Note: the PDK is modified. The flow below ran on ASAP7 with modified .lib files, in which the cells' delays, pin capacitances and power were randomly rescaled. The results are therefore not those of the original ASAP7. The other PDK files (.lef, .gds, wire RC) are unchanged.

### src/rtl/fifo_consumer.sv
// Burst-oriented drain of an upstream FIFO onto a valid/ready stream.
// It pops whole bursts only when the FIFO already holds them, and it marks the last word of each job.
module fifo_consumer #(
  parameter int DATA_W     = 32,
  parameter int CNT_W      = 16,
  parameter int BURST_LEN  = 16,
  parameter int FIFO_DEPTH = 32,
  parameter int CW         = $clog2(FIFO_DEPTH + 1)
) (
  input  logic              clk,
  input  logic              rst_n,
  input  logic              start_i,
  input  logic [CNT_W-1:0]  total_i,
  output logic              busy_o,
  output logic              done_o,
  input  logic [CW-1:0]     fifo_count_i,
  output logic              fifo_rd_en_o,
  input  logic [DATA_W-1:0] fifo_rdata_i,
  output logic              out_valid_o,
  output logic [DATA_W-1:0] out_data_o,
  output logic              out_last_o,
  input  logic              out_ready_i,
  output logic [5:0]        dbg_state_o
);

  localparam int BW = $clog2(BURST_LEN + 1);

  // One-hot state bit positions; dbg_state_o exposes the raw vector.
  localparam int S_IDLE   = 0;
  localparam int S_WAIT   = 1;
  localparam int S_BURST  = 2;
  localparam int S_BDONE  = 3;
  localparam int S_BNDONE = 4;
  localparam int S_DONE   = 5;

  localparam logic [5:0] ST_IDLE   = 6'b000001;
  localparam logic [5:0] ST_WAIT   = 6'b000010;
  localparam logic [5:0] ST_BURST  = 6'b000100;
  localparam logic [5:0] ST_BDONE  = 6'b001000;
  localparam logic [5:0] ST_BNDONE = 6'b010000;
  localparam logic [5:0] ST_DONE   = 6'b100000;

  logic [5:0]        r_state;
  logic [5:0]        w_state_nxt;
  logic [CNT_W-1:0]  r_rem;
  logic [BW-1:0]     r_bcnt;
  logic [BW-1:0]     r_bsz;
  logic              r_inflight;
  logic              r_inflight_last;
  logic              r_out_valid;
  logic [DATA_W-1:0] r_out_data;
  logic              r_out_last;
  logic              r_skid_valid;
  logic [DATA_W-1:0] r_skid_data;
  logic              r_skid_last;

  logic [BW-1:0]     w_bsz_nxt;
  logic              w_wait_ok;
  logic              w_pop_out;
  logic [1:0]        w_occ;
  logic              w_credit;
  logic              w_rd_en;
  logic              w_burst_end;
  logic              w_drained;

  assign w_bsz_nxt   = (r_rem > CNT_W'(BURST_LEN)) ? BW'(BURST_LEN) : BW'(r_rem);
  assign w_wait_ok   = (32'(fifo_count_i) >= 32'(w_bsz_nxt));
  assign w_pop_out   = r_out_valid & out_ready_i;
  assign w_occ       = {1'b0, r_out_valid} + {1'b0, r_skid_valid} + {1'b0, r_inflight};
  // A word popped now lands in the buffer next cycle; never let buffer plus flight exceed two.
  assign w_credit    = (w_occ < (2'd2 + {1'b0, w_pop_out}));
  assign w_rd_en     = r_state[S_BURST] & (r_bcnt < r_bsz) & w_credit;
  assign w_burst_end = ((r_bcnt + BW'(1)) == r_bsz);
  assign w_drained   = ~r_out_valid & ~r_skid_valid & ~r_inflight;

  always_ff @(posedge clk or negedge rst_n) begin
    if (!rst_n) r_state <= ST_IDLE;
    else        r_state <= w_state_nxt;
  end

  always_comb begin
    w_state_nxt = r_state;
    if (r_state[S_IDLE]) begin
      if (start_i) w_state_nxt = (total_i == '0) ? ST_DONE : ST_WAIT;
    end else if (r_state[S_WAIT]) begin
      if (w_wait_ok) w_state_nxt = ST_BURST;
    end else if (r_state[S_BURST]) begin
      if (w_rd_en && w_burst_end) w_state_nxt = (r_rem == CNT_W'(1)) ? ST_BDONE : ST_BNDONE;
    end else if (r_state[S_BNDONE]) begin
      w_state_nxt = ST_WAIT;
    end else if (r_state[S_BDONE]) begin
      if (w_drained) w_state_nxt = ST_DONE;
    end else begin
      w_state_nxt = ST_IDLE;
    end
  end

  always_comb begin
    busy_o       = ~r_state[S_IDLE];
    done_o       = r_state[S_DONE];
    fifo_rd_en_o = w_rd_en;
    out_valid_o  = r_out_valid;
    out_data_o   = r_out_data;
    out_last_o   = r_out_valid & r_out_last;
    dbg_state_o  = r_state;
  end

  always_ff @(posedge clk or negedge rst_n) begin
    if (!rst_n) begin
      r_rem  <= '0;
      r_bcnt <= '0;
      r_bsz  <= '0;
    end else begin
      if (r_state[S_IDLE] && start_i) r_rem <= total_i;
      if (r_state[S_WAIT] && w_wait_ok) begin
        r_bsz  <= w_bsz_nxt;
        r_bcnt <= '0;
      end
      if (w_rd_en) begin
        r_rem  <= r_rem - CNT_W'(1);
        r_bcnt <= r_bcnt + BW'(1);
      end
      if (r_state[S_BNDONE] || r_state[S_DONE]) r_bcnt <= '0;
    end
  end

  // Output register plus skid; the skid only fills while the output register is held.
  always_ff @(posedge clk or negedge rst_n) begin
    if (!rst_n) begin
      r_inflight      <= 1'b0;
      r_inflight_last <= 1'b0;
      r_out_valid     <= 1'b0;
      r_out_data      <= '0;
      r_out_last      <= 1'b0;
      r_skid_valid    <= 1'b0;
      r_skid_data     <= '0;
      r_skid_last     <= 1'b0;
    end else begin
      r_inflight      <= w_rd_en;
      r_inflight_last <= w_rd_en & (r_rem == CNT_W'(1));
      if (w_pop_out) begin
        if (r_skid_valid) begin
          r_out_data  <= r_skid_data;
          r_out_last  <= r_skid_last;
          r_out_valid <= 1'b1;
          if (r_inflight) begin
            r_skid_data <= fifo_rdata_i;
            r_skid_last <= r_inflight_last;
          end else begin
            r_skid_valid <= 1'b0;
            r_skid_last  <= 1'b0;
          end
        end else if (r_inflight) begin
          r_out_data  <= fifo_rdata_i;
          r_out_last  <= r_inflight_last;
          r_out_valid <= 1'b1;
        end else begin
          r_out_valid <= 1'b0;
          r_out_last  <= 1'b0;
        end
      end else if (r_inflight) begin
        if (!r_out_valid) begin
          r_out_data  <= fifo_rdata_i;
          r_out_last  <= r_inflight_last;
          r_out_valid <= 1'b1;
        end else begin
          r_skid_data  <= fifo_rdata_i;
          r_skid_last  <= r_inflight_last;
          r_skid_valid <= 1'b1;
        end
      end
    end
  end

endmodule

### config.mk
export PLATFORM = asap7
export DESIGN_NAME = fifo_consumer
export DESIGN_NICKNAME = d
export VERILOG_FILES = /design/src/rtl/fifo_consumer.sv
export SDC_FILE = /design/constraint.sdc
export NUM_CORES = 1
export LEC_CHECK = 0
export BUFFER_PORTS_ARGS = -buffer_cell BUFx2_ASAP7_75t_R
export CAP_MARGIN = 5
export CORE_AREA = 2.5 2.5 16.1 16.3
export CORNER = TC
export DETAILED_ROUTE_END_ITERATION = 10
export DIE_AREA = 0 0 18.6 18.8
export PLACE_DENSITY_LB_ADDON = 0.1
export SYNTH_ARGS = -nofsm -noshare
export SYNTH_HDL_FRONTEND = slang
export SYNTH_SLANG_ARGS = --single-unit
export TC_NLDM_LIB_FILES = /design/modified/asap7sc7p5t_AO_RVT_TT_nldm_211120.lib /design/modified/asap7sc7p5t_INVBUF_RVT_TT_nldm_220122.lib /design/modified/asap7sc7p5t_OA_RVT_TT_nldm_211120.lib /design/modified/asap7sc7p5t_SIMPLE_RVT_TT_nldm_211120.lib /design/modified/asap7sc7p5t_SEQ_RVT_TT_nldm_220123.lib
### constraint.sdc
# times in ps, capacitances in fF
create_clock -name clk -period 640 [get_ports clk]
set_clock_uncertainty 5 [all_clocks]
set_input_delay 128 -clock clk [delete_from_list [all_inputs] [get_ports clk]]
set_output_delay 128 -clock clk [all_outputs]
set_load 2 [all_outputs]
### asap7_excerpts/config.mk
# From asap7/config.mk (excerpt)
# A value set with ?= is a default, which the design's own settings replace.
export DONT_USE_CELLS          = *x1p*_ASAP7* *xp*_ASAP7*
export DONT_USE_CELLS          += SDF* ICG*
export PLACE_DENSITY ?= 0.60
export MIN_ROUTING_LAYER       ?= M2
export MIN_CLK_ROUTING_LAYER   ?= M4
export MAX_ROUTING_LAYER       ?= M7
### asap7_excerpts/tech.lef
# From asap7/lef/asap7_tech_1x_201209.lef (excerpt)
LAYER M2
  TYPE ROUTING ;
  DIRECTION HORIZONTAL ;
  WIDTH 0.018 ;
  PITCH 0.045 0.036 ;
END M2
LAYER M3
  TYPE ROUTING ;
  DIRECTION VERTICAL ;
  PITCH 0.036 ;
  WIDTH 0.018 ;
END M3
LAYER M4
  TYPE ROUTING ;
  DIRECTION HORIZONTAL ;
  PITCH 0.048 ;
  WIDTH 0.024 ;
END M4
LAYER M5
  TYPE ROUTING ;
  DIRECTION VERTICAL ;
  PITCH 0.048 ;
  WIDTH 0.024 ;
END M5
LAYER M6
  TYPE ROUTING ;
  DIRECTION HORIZONTAL ;
  PITCH 0.064 ;
  WIDTH 0.032 ;
END M6
LAYER M7
  TYPE ROUTING ;
  DIRECTION VERTICAL ;
  PITCH 0.064 ;
  WIDTH 0.032 ;
  TYPE ROUTING ;
  DIRECTION VERTICAL ;
END M7
# From asap7/lef/asap7sc7p5t_28_R_1x_220121a.lef (excerpt)
SITE asap7sc7p5t
  CLASS CORE ;
  SIZE 0.054 BY 0.270 ;
END asap7sc7p5t
### asap7_excerpts/setRC.tcl
# From asap7/setRC.tcl (excerpt)
# kohm/um and fF/um, for estimates until the routed wires are extracted.
set_layer_rc -layer M2 -resistance 4.62311E-02 -capacitance 1.84542E-01
set_layer_rc -layer M3 -resistance 3.63251E-02 -capacitance 1.53955E-01
set_layer_rc -layer M4 -resistance 2.03083E-02 -capacitance 1.89434E-01
set_layer_rc -layer M5 -resistance 1.93005E-02 -capacitance 1.71593E-01
set_layer_rc -layer M6 -resistance 1.18619E-02 -capacitance 1.76146E-01
set_layer_rc -layer M7 -resistance 1.25311E-02 -capacitance 1.47030E-01
set_wire_rc -signal -resistance 3.23151E-02 -capacitance 1.73323E-01
set_wire_rc -clock -resistance 5.13971E-02 -capacitance 1.44549E-01
### asap7_excerpts/modified/cells.lib
/* modified .lib (not the original values) */
/* An excerpt, not the whole library; the values are the modified ones that the flow read. Cells:
   for some kinds of gate, the type with the most total area after synthesis of the first run. Some
   cells of the worst setup path after layout of the first run are included. Delay tables are given
   for some arcs of that path, cut to the rows and columns near its slews and loads. Of an arc's
   conditions, only those that set its delay on the path are kept. The other tables are samples, cut
   to their first index points. All files have the units and conditions of the first. Everything
   else is left out. */
/* /design/modified/asap7sc7p5t_AO_RVT_TT_nldm_211120.lib (modified) */
library (asap7sc7p5t_AO_RVT_TT_nldm_211120) {
  delay_model : table_lookup;
  capacitive_load_unit (1,ff);
  leakage_power_unit : "1pW";
  time_unit : "1ps";
  voltage_unit : "1V";
  nom_voltage : 0.7;
  lu_table_template (delay_template_7x7_x1) {
    variable_1 : input_net_transition;
    variable_2 : total_output_net_capacitance;
  }
  power_lut_template (power_template_7x7_x1) {
    variable_1 : input_transition_time;
    variable_2 : total_output_net_capacitance;
  }
  cell (AO211x2_ASAP7_75t_R) {
    area : 0.23328;
    pin (Y) {
      direction : output;
      function : "(A1 * A2) + (B) + (C)";
      max_capacitance : 92.16;
      timing () {
        related_pin : "C";
        timing_sense : positive_unate;
        timing_type : combinational;
        when : "(A1 * !A2 * !B)";
        cell_fall (delay_template_7x7_x1) {
          index_1 ("5, 10, 20");
          index_2 ("1.44, 2.88");
          values ( \
            "37.1629, 42.8548", \
            "39.2011, 44.8822", \
            "44.0199, 49.6877" \
          );
        }
      }
    }
    pin (A1) {
      direction : input;
      capacitance : 0.977024;
      rise_capacitance : 0.960903;
      fall_capacitance : 0.977024;
    }
    pin (A2) {
      direction : input;
      capacitance : 0.920581;
      rise_capacitance : 0.912376;
      fall_capacitance : 0.920581;
    }
    pin (B) {
      direction : input;
      capacitance : 0.885745;
      rise_capacitance : 0.870951;
      fall_capacitance : 0.885745;
    }
    pin (C) {
      direction : input;
      capacitance : 0.928659;
      rise_capacitance : 0.928659;
      fall_capacitance : 0.92669;
    }
  }
  cell (AO21x1_ASAP7_75t_R) {
    area : 0.08748;
    leakage_power () {
      value : 194.133;
    }
    pin (Y) {
      direction : output;
      function : "(A1 * A2) + (B)";
      max_capacitance : 46.08;
      internal_power () {
        related_pin : "B";
        when : "(!A1 * !A2)";
        rise_power (power_template_7x7_x1) {
          index_1 ("5, 10");
          index_2 ("0.72, 1.44, 2.88");
          values ( \
            "0.100061, 0.104075, 0.107361", \
            "0.0959429, 0.0997296, 0.103136" \
          );
        }
      }
    }
    pin (A1) {
      direction : input;
      capacitance : 0.600507;
      rise_capacitance : 0.600507;
      fall_capacitance : 0.591277;
    }
    pin (A2) {
      direction : input;
      capacitance : 0.615622;
      rise_capacitance : 0.615622;
      fall_capacitance : 0.615179;
    }
    pin (B) {
      direction : input;
      capacitance : 0.616396;
      rise_capacitance : 0.609671;
      fall_capacitance : 0.616396;
    }
  }
}
/* /design/modified/asap7sc7p5t_INVBUF_RVT_TT_nldm_220122.lib (modified) */
library (asap7sc7p5t_INVBUF_RVT_TT_nldm_211120) {
  lu_table_template (delay_template_7x7_x1) {
    variable_1 : input_net_transition;
    variable_2 : total_output_net_capacitance;
  }
  cell (BUFx2_ASAP7_75t_R) {
    area : 0.0729;
    leakage_power () {
      value : 160.983;
    }
    pin (Y) {
      direction : output;
      function : "A";
      max_capacitance : 92.16;
      timing () {
        related_pin : "A";
        timing_sense : positive_unate;
        timing_type : combinational;
        cell_rise (delay_template_7x7_x1) {
          index_1 ("10, 20, 40");
          index_2 ("1.44, 2.88, 5.76");
          values ( \
            "17.0444, 20.001, 25.5428", \
            "19.9869, 22.9635, 28.3816", \
            "24.8662, 27.936, 33.4106" \
          );
        }
      }
    }
    pin (A) {
      direction : input;
      capacitance : 0.406052;
      rise_capacitance : 0.406052;
      fall_capacitance : 0.406015;
    }
  }
  cell (BUFx3_ASAP7_75t_R) {
    area : 0.08748;
    pin (Y) {
      direction : output;
      function : "A";
      max_capacitance : 92.16;
      timing () {
        related_pin : "A";
        timing_sense : positive_unate;
        timing_type : combinational;
        cell_rise (delay_template_7x7_x1) {
          index_1 ("20, 40, 80");
          index_2 ("5.76, 11.52, 23.04");
          values ( \
            "24.2649, 31.2851, 45.1155", \
            "29.0966, 36.2052, 50.0208", \
            "35.6023, 42.7164, 56.5578" \
          );
        }
      }
    }
    pin (A) {
      direction : input;
      capacitance : 0.478488;
      rise_capacitance : 0.478488;
      fall_capacitance : 0.47847;
    }
  }
  cell (INVx1_ASAP7_75t_R) {
    area : 0.04374;
    leakage_power () {
      value : 53.2052;
    }
    pin (Y) {
      direction : output;
      function : "!A";
      max_capacitance : 46.08;
      timing () {
        related_pin : "A";
        timing_sense : negative_unate;
        timing_type : combinational;
        cell_rise (delay_template_7x7_x1) {
          index_1 ("5, 10");
          index_2 ("0.72, 1.44, 2.88");
          values ( \
            "8.15044, 11.6127, 18.3791", \
            "10.2652, 13.7068, 20.4292" \
          );
        }
      }
    }
    pin (A) {
      direction : input;
      capacitance : 0.51454;
      rise_capacitance : 0.51454;
      fall_capacitance : 0.514307;
    }
  }
}
/* /design/modified/asap7sc7p5t_OA_RVT_TT_nldm_211120.lib (modified) */
library (asap7sc7p5t_OA_RVT_TT_nldm_211120) {
  lu_table_template (delay_template_7x7_x1) {
    variable_1 : input_net_transition;
    variable_2 : total_output_net_capacitance;
  }
  power_lut_template (power_template_7x7_x1) {
    variable_1 : input_transition_time;
    variable_2 : total_output_net_capacitance;
  }
  cell (OA211x2_ASAP7_75t_R) {
    area : 0.11664;
    leakage_power () {
      value : 180.628;
    }
    pin (Y) {
      direction : output;
      function : "(A1 * B * C) + (A2 * B * C)";
      max_capacitance : 92.16;
      timing () {
        related_pin : "A1";
        timing_sense : positive_unate;
        timing_type : combinational;
        cell_rise (delay_template_7x7_x1) {
          index_1 ("5, 10, 20");
          index_2 ("1.44, 2.88");
          values ( \
            "39.5948, 45.8961", \
            "41.7155, 48.0247", \
            "46.3738, 52.6602" \
          );
        }
      }
      internal_power () {
        related_pin : "C";
        when : "(!A1 * A2 * B)";
        rise_power (power_template_7x7_x1) {
          index_1 ("5, 10, 20");
          index_2 ("1.44, 2.88, 5.76");
          values ( \
            "0.182451, 0.188444, 0.196101", \
            "0.18054, 0.186668, 0.194851", \
            "0.179179, 0.184837, 0.192528" \
          );
        }
      }
    }
    pin (A1) {
      direction : input;
      capacitance : 0.468568;
      rise_capacitance : 0.463798;
      fall_capacitance : 0.468568;
    }
    pin (A2) {
      direction : input;
      capacitance : 0.496232;
      rise_capacitance : 0.495985;
      fall_capacitance : 0.496232;
    }
    pin (B) {
      direction : input;
      capacitance : 0.37806;
      rise_capacitance : 0.37806;
      fall_capacitance : 0.372047;
    }
    pin (C) {
      direction : input;
      capacitance : 0.388276;
      rise_capacitance : 0.388276;
      fall_capacitance : 0.380022;
    }
  }
}
/* /design/modified/asap7sc7p5t_SIMPLE_RVT_TT_nldm_211120.lib (modified) */
library (asap7sc7p5t_SIMPLE_RVT_TT_nldm_211120) {
  lu_table_template (delay_template_7x7_x1) {
    variable_1 : input_net_transition;
    variable_2 : total_output_net_capacitance;
  }
  cell (AND2x2_ASAP7_75t_R) {
    area : 0.08748;
    leakage_power () {
      value : 293.581;
    }
    pin (Y) {
      direction : output;
      function : "(A * B)";
      max_capacitance : 92.16;
      timing () {
        related_pin : "A";
        timing_sense : positive_unate;
        timing_type : combinational;
        cell_rise (delay_template_7x7_x1) {
          index_1 ("5, 10");
          index_2 ("1.44, 2.88, 5.76");
          values ( \
            "23.7421, 28.1202, 35.7266", \
            "25.2221, 29.5869, 37.2226" \
          );
        }
      }
    }
    pin (A) {
      direction : input;
      capacitance : 0.468826;
      rise_capacitance : 0.468826;
      fall_capacitance : 0.456;
    }
    pin (B) {
      direction : input;
      capacitance : 0.510532;
      rise_capacitance : 0.510244;
      fall_capacitance : 0.510532;
    }
  }
  cell (MAJx2_ASAP7_75t_R) {
    area : 0.13122;
    leakage_power () {
      value : 353.954;
    }
    pin (Y) {
      direction : output;
      function : "(A * B) + (A * C) + (B * C)";
      max_capacitance : 92.16;
      timing () {
        related_pin : "C";
        timing_sense : positive_unate;
        timing_type : combinational;
        when : "(!A * B)";
        cell_fall (delay_template_7x7_x1) {
          index_1 ("80, 160");
          index_2 ("1.44, 2.88, 5.76");
          values ( \
            "41.0698, 44.4826, 50.106", \
            "51.0047, 54.7615, 60.6084" \
          );
        }
      }
    }
    pin (A) {
      direction : input;
      capacitance : 0.591642;
      rise_capacitance : 0.591281;
      fall_capacitance : 0.591642;
    }
    pin (B) {
      direction : input;
      capacitance : 1.11643;
      rise_capacitance : 1.10758;
      fall_capacitance : 1.11643;
    }
    pin (C) {
      direction : input;
      capacitance : 0.94942;
      rise_capacitance : 0.94942;
      fall_capacitance : 0.948596;
    }
  }
  cell (NAND2x1_ASAP7_75t_R) {
    area : 0.08748;
    leakage_power () {
      value : 83.0243;
    }
    pin (Y) {
      direction : output;
      function : "(!A) + (!B)";
      max_capacitance : 46.08;
      timing () {
        related_pin : "A";
        timing_sense : negative_unate;
        timing_type : combinational;
        cell_rise (delay_template_7x7_x1) {
          index_1 ("5, 10, 20");
          index_2 ("0.72, 1.44, 2.88");
          values ( \
            "12.5563, 16.143, 23.1386", \
            "14.6319, 18.3363, 25.3086", \
            "19.0583, 22.6929, 29.7516" \
          );
        }
      }
    }
    pin (A) {
      direction : input;
      capacitance : 1.0793;
      rise_capacitance : 1.0793;
      fall_capacitance : 1.03983;
    }
    pin (B) {
      direction : input;
      capacitance : 1.07946;
      rise_capacitance : 1.07784;
      fall_capacitance : 1.07946;
    }
  }
  cell (NOR2x1_ASAP7_75t_R) {
    area : 0.08748;
    leakage_power () {
      value : 129.659;
    }
    pin (Y) {
      direction : output;
      function : "(!A * !B)";
      max_capacitance : 46.08;
      timing () {
        related_pin : "B";
        timing_sense : negative_unate;
        timing_type : combinational;
        cell_rise (delay_template_7x7_x1) {
          index_1 ("20, 40");
          index_2 ("2.88, 5.76");
          values ( \
            "31.1371, 47.3712", \
            "40.1193, 56.8041" \
          );
        }
      }
    }
    pin (A) {
      direction : input;
      capacitance : 1.05143;
      rise_capacitance : 1.01193;
      fall_capacitance : 1.05143;
    }
    pin (B) {
      direction : input;
      capacitance : 1.06804;
      rise_capacitance : 1.06804;
      fall_capacitance : 1.06545;
    }
  }
  cell (OR2x2_ASAP7_75t_R) {
    area : 0.08748;
    leakage_power () {
      value : 256.818;
    }
    pin (Y) {
      direction : output;
      function : "(A) + (B)";
      max_capacitance : 92.16;
      timing () {
        related_pin : "A";
        timing_sense : positive_unate;
        timing_type : combinational;
        cell_rise (delay_template_7x7_x1) {
          index_1 ("5, 10");
          index_2 ("1.44, 2.88");
          values ( \
            "17.9425, 21.2142", \
            "19.6533, 22.9404" \
          );
        }
      }
    }
    pin (A) {
      direction : input;
      capacitance : 0.410441;
      rise_capacitance : 0.401321;
      fall_capacitance : 0.410441;
    }
    pin (B) {
      direction : input;
      capacitance : 0.421819;
      rise_capacitance : 0.421819;
      fall_capacitance : 0.420843;
    }
  }
  cell (TIEHIx1_ASAP7_75t_R) {
    area : 0.04374;
    leakage_power () {
      value : 1.06097;
    }
    pin (H) {
      direction : output;
      function : "1";
    }
  }
  cell (XNOR2x2_ASAP7_75t_R) {
    area : 0.16038;
    leakage_power () {
      value : 217.614;
    }
    pin (Y) {
      direction : output;
      function : "(A * B) + (!A * !B)";
      max_capacitance : 92.16;
      timing () {
        related_pin : "A";
        timing_sense : positive_unate;
        timing_type : combinational;
        when : "B";
        cell_rise (delay_template_7x7_x1) {
          index_1 ("5, 10");
          index_2 ("1.44, 2.88, 5.76");
          values ( \
            "23.6847, 27.6819, 34.5462", \
            "24.9335, 28.9302, 35.7959" \
          );
        }
      }
    }
    pin (A) {
      direction : input;
      capacitance : 1.05047;
      rise_capacitance : 1.04586;
      fall_capacitance : 1.05047;
    }
    pin (B) {
      direction : input;
      capacitance : 1.01558;
      rise_capacitance : 1.01558;
      fall_capacitance : 0.902632;
    }
  }
}
/* /design/modified/asap7sc7p5t_SEQ_RVT_TT_nldm_220123.lib (modified) */
library (asap7sc7p5t_SEQ_RVT_TT_nldm_220123) {
  lu_table_template (delay_template_7x7) {
    variable_1 : input_net_transition;
    variable_2 : total_output_net_capacitance;
  }
  power_lut_template (passive_power_template_7x1) {
    variable_1 : input_transition_time;
  }
  cell (DFFASRHQNx1_ASAP7_75t_R) {
    area : 0.37908;
    leakage_power () {
      value : 282.784;
    }
    pin (QN) {
      direction : output;
      function : "IQN";
      max_capacitance : 46.08;
      timing () {
        related_pin : "CLK";
        timing_sense : non_unate;
        timing_type : rising_edge;
        cell_rise (delay_template_7x7) {
          index_1 ("10, 20, 40");
          index_2 ("5.76, 11.52");
          values ( \
            "120.449, 156.624", \
            "125.454, 161.659", \
            "133.765, 169.934" \
          );
        }
      }
    }
    pin (CLK) {
      direction : input;
      capacitance : 0.407351;
      rise_capacitance : 0.407351;
      fall_capacitance : 0.405764;
      internal_power () {
        when : "(!D * !RESETN * !SETN * !QN)";
        rise_power (passive_power_template_7x1) {
          index_1 ("5, 10");
          values ( \
            "0.355129, 0.351264" \
          );
        }
      }
    }
    pin (D) {
      direction : input;
      capacitance : 0.494278;
      rise_capacitance : 0.494278;
      fall_capacitance : 0.491704;
    }
    pin (RESETN) {
      direction : input;
      capacitance : 0.651015;
      rise_capacitance : 0.651015;
      fall_capacitance : 0.648845;
    }
    pin (SETN) {
      direction : input;
      capacitance : 0.949916;
      rise_capacitance : 0.947971;
      fall_capacitance : 0.949916;
    }
    ff (IQN,IQNN) {
      clear : "!SETN";
      clocked_on : "CLK";
      next_state : "!D";
      preset : "!RESETN";
    }
  }
}
(results with the modified .lib)
The excerpt's cells in the synthesized netlist of the first run
{"cell": "DFFASRHQNx1", "n": 102, "total_area_um2": 38.666}
{"cell": "AO21x1", "n": 75, "total_area_um2": 6.561}
{"cell": "OA211x2", "n": 34, "total_area_um2": 3.966}
{"cell": "NAND2x1", "n": 44, "total_area_um2": 3.849}
{"cell": "NOR2x1", "n": 44, "total_area_um2": 3.849}
{"cell": "INVx1", "n": 85, "total_area_um2": 3.718}
{"cell": "BUFx2", "n": 35, "total_area_um2": 2.552}
{"cell": "AND2x2", "n": 13, "total_area_um2": 1.137}
{"cell": "XNOR2x2", "n": 4, "total_area_um2": 0.642}
{"cell": "OR2x2", "n": 6, "total_area_um2": 0.525}
{"cell": "BUFx3", "n": 3, "total_area_um2": 0.262}
{"cell": "MAJx2", "n": 2, "total_area_um2": 0.262}
{"cell": "AO211x2", "n": 1, "total_area_um2": 0.233}
{"cell": "TIEHIx1", "n": 1, "total_area_um2": 0.044}
{"cell": "types not in the excerpt (26)", "n": 127, "total_area_um2": 15.003}
{"cell": "total", "n": 576, "total_area_um2": 81.269}

Worst setup path after layout of the first run, arc by arc
Extracted parasitics: loads include the wires, and delays are computed at the effective capacitance, not at the whole load.
{"block": "layout_launch", "kind": "flip-flop to output port", "launch_clock_arrival_ps": 55.8}
{"cell": "DFFASRHQNx1", "arc": "CLK->QN", "edge_in_out": "rise->rise", "input_wire_delay_ps": 0.0, "in_slew_ps": 23.9, "load_cap_fF": 6.32, "cell_delay_ps": 130.4, "t_out_ps": 186.2}
{"cell": "NOR2x1", "arc": "A->Y", "edge_in_out": "rise->fall", "input_wire_delay_ps": 0.3, "in_slew_ps": 103.4, "load_cap_fF": 4.35, "cell_delay_ps": 70.6, "t_out_ps": 257.1}
{"cell": "MAJx2", "arc": "C->Y", "edge_in_out": "fall->fall", "input_wire_delay_ps": 0.4, "in_slew_ps": 80.2, "load_cap_fF": 1.03, "cell_delay_ps": 40.1, "t_out_ps": 297.6}
{"cell": "AO211x2", "arc": "C->Y", "edge_in_out": "fall->fall", "input_wire_delay_ps": 0.1, "in_slew_ps": 10.8, "load_cap_fF": 2.04, "cell_delay_ps": 41.9, "t_out_ps": 339.5}
{"cell": "NOR2x1", "arc": "B->Y", "edge_in_out": "fall->rise", "input_wire_delay_ps": 0.3, "in_slew_ps": 23.2, "load_cap_fF": 3.52, "cell_delay_ps": 36.0, "t_out_ps": 375.8}
{"cell": "BUFx3", "arc": "A->Y", "edge_in_out": "rise->rise", "input_wire_delay_ps": 0.3, "in_slew_ps": 62.5, "load_cap_fF": 6.43, "cell_delay_ps": 32.9, "t_out_ps": 409.0}
{"cell": "BUFx2", "arc": "A->Y", "edge_in_out": "rise->rise", "input_wire_delay_ps": 2.4, "in_slew_ps": 23.8, "load_cap_fF": 2.25, "cell_delay_ps": 22.5, "t_out_ps": 433.8}
{"block": "layout_capture", "t_arrival_ps": 434.1, "required_ps": 507.0, "setup_slack_ps": 72.9}

(results with the modified .lib)
==> flow_metrics.tcl, run 1 <==
set metrics [dict create \
    status "finished, final reports clean" \
    cts-root-buf "BUFx4" \
    postPlaceCellArea_um2 94.0 \
    power_frac_seq_pct 46.7 \
    io_buffers 100 \
    ys_async_sr_fraction_pct 100 \
    die_w_um 18.6 \
    combPwrFrac_pct 44.7 \
    wl_per_cell_um 2.10 \
    synth_fa_ha_area_share_pct 0.323 \
    finalHoldViolations 0 \
    crit_family "flip-flops" \
    grt_pass1_wl_mm 2.81 \
    slew_headroom_pct 35.0 \
    routed.top_layer "M5" \
    post-cts-setup-buffers 0 \
    fin_crit_sh_pct 88.6 \
    ys_types 40 \
    routed_wl_mm 1.82 \
    coreArea_um2 183 \
    synth_most_common_cell "DFFASRHQNx1" \
    cp-start-kind "flip-flop" \
    ir_worst_vdd_mv 2.10 \
    yosys.area_share.xor_xnor_pct 1.18 \
    dr.first_iter.drc_count 201 \
    timing.critical_path.mode_cell "NOR2x1" \
    dr_wl_m3_um 847 \
    track_usage_pct 6.22 \
    cp_max_fo 9 \
    place_congestion 0.552 \
    synth_area_per_cell_um2 0.141 \
    holdWs_ps 61.6 \
    post-route-cell-area_um2 95.6 \
    synth-main-ff-cell "DFFASRHQNx1" \
    worstPathArrival_ps 434 \
    clockBufferDepth 2 \
    yosysWarningCount 1 \
    yosysTopAreaCellShare_pct 47.6 \
    syn_to_final_growth_pct 17.6 \
    synth_area_um2 81.3 \
    drive_above_1_share_pct 28.2 \
    ys_seq_area_share_pct 47.6 \
    cts_tree "done" \
    clock.fmax_mhz 1760 \
    firstDrtPassIters 3 \
    fin_crit_ps 567 \
    synthTopCellsByCount "102 x DFFASRHQNx1, 85 x INVx1, 75 x AO21x1, 44 x NAND2x1, 44 x NOR2x1" \
    r2r_setup_slack_ps 92 \
    cap_viol_max_count 0 \
    switchingPower_mw 0.371 \
    internal_power_mw 0.644 \
    setup_slack_ps 72.9 \
    io_pins 101 \
    synth_compound_area_share_pct 25.4 \
    synth_comb_area_leader "compound AO/OA/AOI/OAI gates" \
    p_per_area_mw_per_mm2 10600 \
    h-tree-depth 3 \
    design_power_total_mw 1.02 \
    critical_path_class "reg -> out" \
    critPathRequiredTime_ps 507 \
    drc 0 \
    hp-class "in -> async" \
    rsz0062_at_grt "no" \
    nNetsFinal 818 \
    synthTopCellsByArea "DFFASRHQNx1 48%, AO21x1 8.1%, AOI21x1 4.9%, OA211x2 4.9%, NAND2x1 4.7%" \
    die_y_um 18.8 \
    place_ws_ps 101 \
    num_vias 5875 \
    synth_top_cell_by_area "DFFASRHQNx1" \
    critPathCaptureType "primary output" \
    dp.cells 849 \
    postRouteAntennaNets 0 \
    overflow 0 \
    clkSlewWorstSetupHoldPaths_ps 24 \
    hpwl_mm 1.33 \
    syn_inst 576 \
    n_fill_cell 997 \
    clk_latency_ps 57 \
    p_leak_nw 77.7 \
    m2Wirelength_um 695 \
    ys_ff_latch 102 \
    grt_max_degree 71 \
    cts_resized 0 \
    num_rows 50 \
    crit_path_cell_trace "NOR2x1 > MAJx2 > AO211x2 > NOR2x1 > BUFx3 > BUFx2" \
    slowest_delay_ps 130 \
    cts.sinks 102 \
    crit_buf_inv 2 \
    slew_violations 0 \
    dieArea_um2 350 \
    tns_ps 0 \
    final-setup-viol-count 0 \
    regArea_um2 38.7 \
    grt_pass1_vias 5416 \
    multi_input_area_um2 35.8 \
    fin_util_pct 52.2 \
    switching_share_pct 36.6 \
    cts_made_buffers 9 \
    finalNonFillerCells 865 \
    wl_m4_um 171 \
    pwr-share-clk_pct 8.6 \
    initial_core_util_pct 44.4 \
    vias_per_cell 6.79 \
    tightest_slew_ps 208 \
    cp_slowest_cell "DFFASRHQNx1" \
    diodes 0 \
    synth-simple-area-share_pct 17.1 \
    hold_buffers 0 \
]
==> cells in the final DEF (no fill, tap or decap), types with 13 or more instances in the layout <==
cell,count
AOI21x1,34
OA211x2,34
AND2x2,13
AO21x1,74
TIEHIx1,102
NOR2x1,44
DFFASRHQNx1,102
INVx1,85
BUFx2,101
NAND2x1,44
==> state kept, by name (all words and copies together), names as in the netlist <==
register	cells
r_skid_valid	1
r_skid_last	1
r_bsz	5
r_inflight_last	1
r_bcnt	5
out_valid_o	1
dbg_state_o	6
r_skid_data	32
r_out_last	1
r_rem	16
r_inflight	1
out_data_o	32
==> cell type report <==
| class | instances | share of cell area [%] |
|---|---|---|
| Inverter | 85 | 3.89 |
| Tie cell | 102 | 4.67 |
| Multi-Input combinational cell | 348 | 37.4 |
| Tap cell | 100 | 3.05 |
| Clock buffer | 12 | 1.28 |
| Clock inverter | 4 | 0.381 |
| Sequential cell | 102 | 40.5 |
| Timing Repair Buffer | 112 | 8.85 |
==> kinds of logic (layout without fill, tap and decap cells) <==
group / Yosys count / count (layout)
and+or+nand+nor: 152 / 152
adders and majority gates: 2 / 2
xor gates and xnor gates: 6 / 6
other: 1 / 102
DFF: 102 / 102
AOI/OAI and AO/OA: 188 / 188
buffers and inverters: 125 / 213
==> power groups by stage <==
stage | clock network [mW] | logic [mW] | registers (mW)
after floorplan | 0 | 0.389 | 0.463
after global placement | 0 | 0.452 | 0.480
after detailed placement | 0 | 0.457 | 0.483
after CTS | 0.0890 | 0.458 | 0.475
after global routing | 0.0952 | 0.481 | 0.480
final | 0.0873 | 0.454 | 0.474
==> per-layer routing <==
layer,global-route usage (%),vias to the layer above
M3,11.8,331
M5,2.75,0
M6,0,0
M1,-,2224
M2,13.6,3254
M7,0,-
M4,2.39,66
==> worst reg2reg max path: cells and delay by family (launching register included) <==
family,cells,stage delay (ps)
AND/OR/NAND/NOR,3,190
flip-flops,1,130
AO/OA/AOI/OAI,3,176
adder cells (fa/ha/maj),1,41
==> final timing paths <==
path,end,startpoint,cells past startpoint
max,fifo_rd_en_o,out_valid_o,6
min in group clk,r_skid_last,r_inflight_last,1
max in group asynchronous,r_skid_data[6],rst_n,2
min reg2reg,r_skid_last,r_inflight_last,1
max reg2reg,r_rem[4],out_valid_o,7
min,r_rem[12],rst_n,1
(Power assumes the default switching activity.)
==> run 2, diff against run 1 <==
--- a/config.mk
+++ b/config.mk
@@ -9,6 +9,7 @@
 export CAP_MARGIN = 5
 export CORE_AREA = 2.5 2.5 16.1 16.3
 export CORNER = TC
+export CTS_CLUSTER_SIZE = 25
 export DETAILED_ROUTE_END_ITERATION = 10
 export DIE_AREA = 0 0 18.6 18.8
 export PLACE_DENSITY_LB_ADDON = 0.1
==> constraint.sdc (replaced) <==
# times in ps, capacitances in fF
create_clock -name clk -period 550 [get_ports clk]
set_clock_uncertainty 5 [all_clocks]
set_input_delay 55 -clock clk [delete_from_list [all_inputs] [get_ports clk]]
set_output_delay 55 -clock clk [all_outputs]
set_load 2 [all_outputs]
(results with the modified .lib)
==> run 2 against run 1 <==
Net effect: global-route usage up 0.13 points; setup slack got worse by 24 ps; die area did not move; design area increased by 1.8%; hold slack lost 50 ps; sequential power rose by 14%; critical endpoint is now r_rem[9]; largest cell class unchanged; largest power group is now combinational cells.
==> flow_metrics.tcl, run 2 (synthesized netlist as in run 1, its figures left out) <==
set metrics [dict create \
    io_pins 101 \
    grtUsagem2_pct 14.2 \
    m2Wirelength_um 711 \
    clk_latency_ps 57 \
    grtUsagem4_pct 2.34 \
    rsz0062_at_grt "no" \
    hpwl_mm 1.34 \
    grt.busiest_layer "M2" \
    h-tree-depth 3 \
    worstPathArrival_ps 528 \
    dr.first_iter.drc_count 185 \
    routed_wl_mm 1.85 \
    r2r_start "r_bsz[3]" \
    dr_wl_m3_um 869 \
    final_cell_mix "105 x BUFx2, 102 x DFFASRHQNx1, 102 x TIEHIx1, 85 x INVx1, 74 x AO21x1" \
    num_vias 6079 \
    grt_pass1_vias 5433 \
    clockBufferDepth 2 \
    slew_headroom_pct 55.0 \
    postPlaceCellArea_um2 95.0 \
    die_w_um 18.6 \
    drive_above_1_share_pct 29.6 \
    post-cts-setup-buffers 0 \
    ir_worst_vdd_mv 2.74 \
    io_buffers 100 \
    final-setup-viol-count 0 \
    cap_viol_max_count 0 \
    grt_max_degree 65 \
    wl_m4_um 180 \
    critPathRequiredTime_ps 577 \
    hp-class "in -> async" \
    p_leak_nw 80.9 \
    track_usage_pct 6.35 \
    clock.fmax_mhz 2000 \
    place_congestion 0.520 \
    cts_resized 0 \
    firstDrtPassIters 4 \
    multi_input_area_um2 35.8 \
    num_rows 50 \
    dieArea_um2 350 \
    nNetsFinal 833 \
    crit_start "r_bsz[3]" \
    final_common_cell "BUFx2" \
    crit_path_cell_trace "INVx1 > AO22x1 > AOI221x1 > NOR2x1 > BUFx3 > AND3x1 > AO32x1 > AO21x1" \
    tightest_slew_ps 144 \
    critPathCaptureType "flip-flop" \
    critical_path_class "reg -> reg" \
    tns_ps 0 \
    fin_crit_sh_pct 91.1 \
    postRouteAntennaNets 0 \
    status "finished, final reports clean" \
    overflow 0 \
    die_y_um 18.8 \
    post-route-cell-area_um2 97.3 \
    cp-start-kind "flip-flop" \
    finalHoldViolations 0 \
    p_per_area_mw_per_mm2 12400 \
    cp_slowest_cell "DFFASRHQNx1" \
    coreArea_um2 183 \
    grt_pass1_wl_mm 2.87 \
    cts_made_buffers 9 \
    syn_to_final_growth_pct 19.7 \
    cts.sinks 102 \
    drc 0 \
    slew_violations 0 \
    clkSlewWorstSetupHoldPaths_ps 25 \
    n_fill_cell 985 \
    regArea_um2 38.7 \
    m3_usage_pct 12.2 \
    vias_per_cell 6.91 \
    diodes 0 \
    cp_max_fo 29 \
    cts-root-buf "BUFx4" \
    initial_core_util_pct 44.4 \
    cts_tree "done" \
    fin_crit_ps 501 \
    wl_per_cell_um 2.10 \
    slowest_delay_ps 115 \
]
## run 2: cell count changes in the layout (fill, tap and decap cells not counted), sizes merged
cell | before | now
BUF | 124 | 140
INV | 89 | 88
## run 2: layer usage
metal | vias up | part of all wire (%)
M1 | 2254 | -
M2 | 3399 | 38
M3 | 364 | 47
M4 | 62 | 9.7
M5 | 0 | 4.7
M6 | 0 | 0
M7 | - | 0
## run 2: final timing paths
check                                  end  depth (start not counted)  slack, ps
max                               r_rem[9]                          8         49
min                         dbg_state_o[0]                          4         12
max reg2reg                       r_rem[9]                          8         49
min reg2reg                    r_skid_last                          1         84
max in group asynchronous     r_skid_valid                          5        438
min in group clk           r_skid_data[10]                          2         16
## run 2: through the flow
stage | total power [mW] | hold WS (ps) | std cells | util (%) | worst slack, ps
2_1_floorplan | 0.991 | 10.3 | 677 | - | 76.0
3_3_place_gp | 1.09 | 48.8 | 860 | 51.9 | 57.2
3_5_place_dp | 1.10 | 49.3 | 860 | 51.9 | 52.4
4_1_cts | 1.21 | 11.0 | 880 | 53.2 | 48.5
5_1_grt | 1.25 | 11.6 | 880 | 53.2 | 33.1
6_report | 1.21 | 12.1 | 880 | 53.2 | 49.0
## run 2: repair_timing
action	4_1_cts	5_1_grt
endpoints found under the hold margin	20	0
hold buffers	4	0
endpoints found under the setup margin	0	0
## run 2: layout make-up
type,instances,area share (%)
Sequential cell,102,39.8
Timing Repair Buffer,127,9.98
Multi-Input combinational cell,348,36.8
Clock buffer,13,1.80
Tap cell,100,3.00
Inverter,85,3.82
Clock inverter,3,0.270
Tie cell,102,4.59
## run 2: worst max-delay path: cells and delay by family (launching register included)
kind	cells	cell delay, ps
compound gates	4	165
flops	1	115
simple gates	2	97
buf+inv	2	87
## run 2: power breakdown
group,switching (mW),internal (mW),total [mW]
Sequential,0.0729,0.467,0.540
Combinational,0.293,0.255,0.548
Clock,0.0677,0.0500,0.118
==> run 3, diff against run 2 <==
--- a/config.mk
+++ b/config.mk
@@ -5,13 +5,14 @@
 export SDC_FILE = /design/constraint.sdc
 export NUM_CORES = 1
 export LEC_CHECK = 0
+export ABC_AREA = 1
 export BUFFER_PORTS_ARGS = -buffer_cell BUFx2_ASAP7_75t_R
 export CAP_MARGIN = 5
-export CORE_AREA = 2.5 2.5 16.1 16.3
+export CORE_AREA = 2.5 2.5 16.4 16.6
 export CORNER = TC
 export CTS_CLUSTER_SIZE = 25
 export DETAILED_ROUTE_END_ITERATION = 10
-export DIE_AREA = 0 0 18.6 18.8
+export DIE_AREA = 0 0 18.9 19.1
 export PLACE_DENSITY_LB_ADDON = 0.1
 export SYNTH_ARGS = -nofsm -noshare
 export SYNTH_HDL_FRONTEND = slang
(results with the modified .lib)
==> run 3 against run 2 <==
Net effect: final cell count is 7.5% higher; clock power is essentially flat; hold slack lost 6.0 ps; fmax grew 0.95%; combinational power down 3%.
==> flow_metrics.tcl, run 3 <==
set metrics [dict create \
    rr_worst_depth 12 \
    cp-start-kind "flip-flop" \
    m2Wirelength_um 766 \
    h-tree-depth 3 \
    tns_ps 0 \
    yosysTopAreaCellShare_pct 45.7 \
    drive_above_1_share_pct 24.8 \
    postRouteAntennaNets 0 \
    routed.top_layer "M5" \
    initial_core_util_pct 44.5 \
    syn_to_final_growth_pct 18.6 \
    coreArea_um2 190 \
    nNetsFinal 897 \
    io_pins 101 \
    die_w_um 18.9 \
    clockBufferDepth 2 \
    fin_crit_sh_pct 90.2 \
    firstDrtPassIters 3 \
    cp_max_fo 9 \
    drc 0 \
    synth-main-ff-cell "DFFASRHQNx1" \
    dr_wl_m3_um 901 \
    ir_worst_vdd_mv 2.47 \
    r2r_setup_slack_ps 54 \
    grt_pass1_vias 5727 \
    clk_latency_ps 58 \
    synth_area_um2 84.7 \
    track_usage_pct 6.44 \
    dieArea_um2 361 \
    critPathCaptureType "flip-flop" \
    hp-class "in -> async" \
    critical_path_class "reg -> reg" \
    cts-root-buf "BUFx4" \
    cap_viol_max_count 0 \
    worstPathArrival_ps 540 \
    finalHoldViolations 0 \
    place_ws_ps 58.6 \
    hpwl_mm 1.45 \
    wl_m4_um 164 \
    synthTopCellsByArea "DFFASRHQNx1 46%, AO21x1 11%, INVx1 6.3%, OA21x2 5.1%, NOR2x1 4.9%" \
    final-setup-viol-count 0 \
    final_common_cell "INVx1" \
    cts_tree "done" \
    critPathRequiredTime_ps 593 \
    wl_per_cell_um 2.04 \
    place_congestion 0.586 \
    syn_inst 645 \
    r2r_start "r_rem[0]" \
    io_buffers 100 \
    synthTopCellsByCount "121 x INVx1, 109 x AO21x1, 102 x DFFASRHQNx1, 47 x NOR2x1, 42 x OA21x2" \
    p_leak_nw 82.1 \
    synth_area_per_cell_um2 0.131 \
    num_vias 6059 \
    slew_violations 0 \
    hold_buffers 1 \
    diodes 0 \
    slew_headroom_pct 42.7 \
    fin_crit_ps 496 \
    n_fill_cell 1095 \
    r2r-end "r_bcnt[1]" \
    vias_per_cell 6.40 \
    grt_pass1_wl_mm 3.02 \
    rsz0062_at_grt "no" \
    setup_slack_ps 53.7 \
    status "finished, final reports clean" \
    cts_made_buffers 9 \
    p_per_area_mw_per_mm2 11800 \
    synth_most_common_cell "INVx1" \
    cts_resized 0 \
    ys_async_sr_fraction_pct 100 \
    dr.first_iter.drc_count 166 \
    ys_ff_latch 102 \
    final_cell_mix "120 x INVx1, 109 x AO21x1, 102 x DFFASRHQNx1, 102 x TIEHIx1, 101 x BUFx2" \
    post-cts-setup-buffers 0 \
    clock.fmax_mhz 2010 \
    synth_top_cell_by_area "DFFASRHQNx1" \
    routed_wl_mm 1.93 \
    yosysWarningCount 1 \
    die_y_um 19.1 \
    ys_types 35 \
    num_rows 51 \
    ys_seq_area_share_pct 45.7 \
    clkSlewWorstSetupHoldPaths_ps 28 \
    overflow 0 \
    cts.sinks 102 \
    grt_max_degree 65 \
    tightest_slew_ps 183 \
]
[run 3: cell types whose count changed in the layout (fill, tap and decap cells not counted), sizes merged, moves of 11 or more]
cell / change
AO32: -11
OR3: +33
OA211: -34
INV: +39
AOI21: -27
AO21: +32
AND4: -17
BUF: -12
OA21: +36
OAI21: +20
[run 3: logic make-up after synthesis]
| kind of cell | synth area share [%] |
|---|---|
| buf+inv | 9.85 |
| compound gates | 23.0 |
| xor+xnor | 1.70 |
| simple gates | 19.6 |
| fa+ha+maj | 0.155 |
| other cells | 0.0517 |
| flops | 45.7 |
[run 3: how the worst max path moves through the flow]
stage             start  slack [ps]  cells past startpoint         to
2_1_floorplan  r_rem[0]          91                     11   r_bsz[4]
3_3_place_gp   r_rem[0]          72                     12  r_bcnt[1]
3_5_place_dp   r_rem[0]          59                     12  r_bcnt[4]
4_1_cts        r_rem[0]          54                     12  r_bcnt[1]
5_1_grt        r_rem[0]          32                     12  r_bcnt[1]
6_report       r_rem[0]          54                     12  r_bcnt[1]
[run 3: area by class of cell]
class / instances / area, um2 / area share [%]
multi-input combinational: 383 / 37.6 / 37.5
sequential: 102 / 38.7 / 38.5
clock buffer: 11 / 1.36 / 1.35
tap: 102 / 2.97 / 2.96
clock inverter: 5 / 0.962 / 0.958
inverter: 124 / 5.50 / 5.47
tie: 102 / 4.46 / 4.44
timing repair buffer: 117 / 8.88 / 8.84
[run 3: per-layer routing]
| layer | up-vias | global-route usage [%] |
|---|---|---|
| M1 | 2364 | - |
| M2 | 3335 | 14.4 |
| M3 | 294 | 12.4 |
| M4 | 66 | 2.22 |
| M5 | 0 | 2.48 |
| M6 | 0 | 0 |
| M7 | - | 0 |
[run 3: power by group]
part / leakage (nW) / switching (mW) / internal (mW)
combinational: 61.9 / 0.282 / 0.252
clock: 2.81 / 0.0744 / 0.0419
sequential: 17.4 / 0.0657 / 0.474
total: 82.1 / 0.422 / 0.768
[run 3: stage by stage]
stage	cell area (um2)	total power [mW]	std cells	utilization (%)	hold WS, ps
floorplan	89.1	0.986	746	-	10.3
CTS	100	1.20	946	52.8	9.65
finish	100	1.19	946	52.8	6.13
global placement	98.0	1.08	929	51.5	66.4
detailed placement	98.0	1.08	929	51.5	66.9
global route	100	1.24	946	52.8	6.99
[run 3: critical path, cell delays in order, from the launching register on]
cell and delay (ps):
DFFASRHQNx1 127, NAND2x2 47, OAI21x1 30, NAND2x1 25
OR3x1 25, NAND2x1 15, NAND2x1 20, NAND2x1 15
AOI21x1 37, NAND2x2 44, BUFx3 43, NAND3x1 26
OAI21x1 25
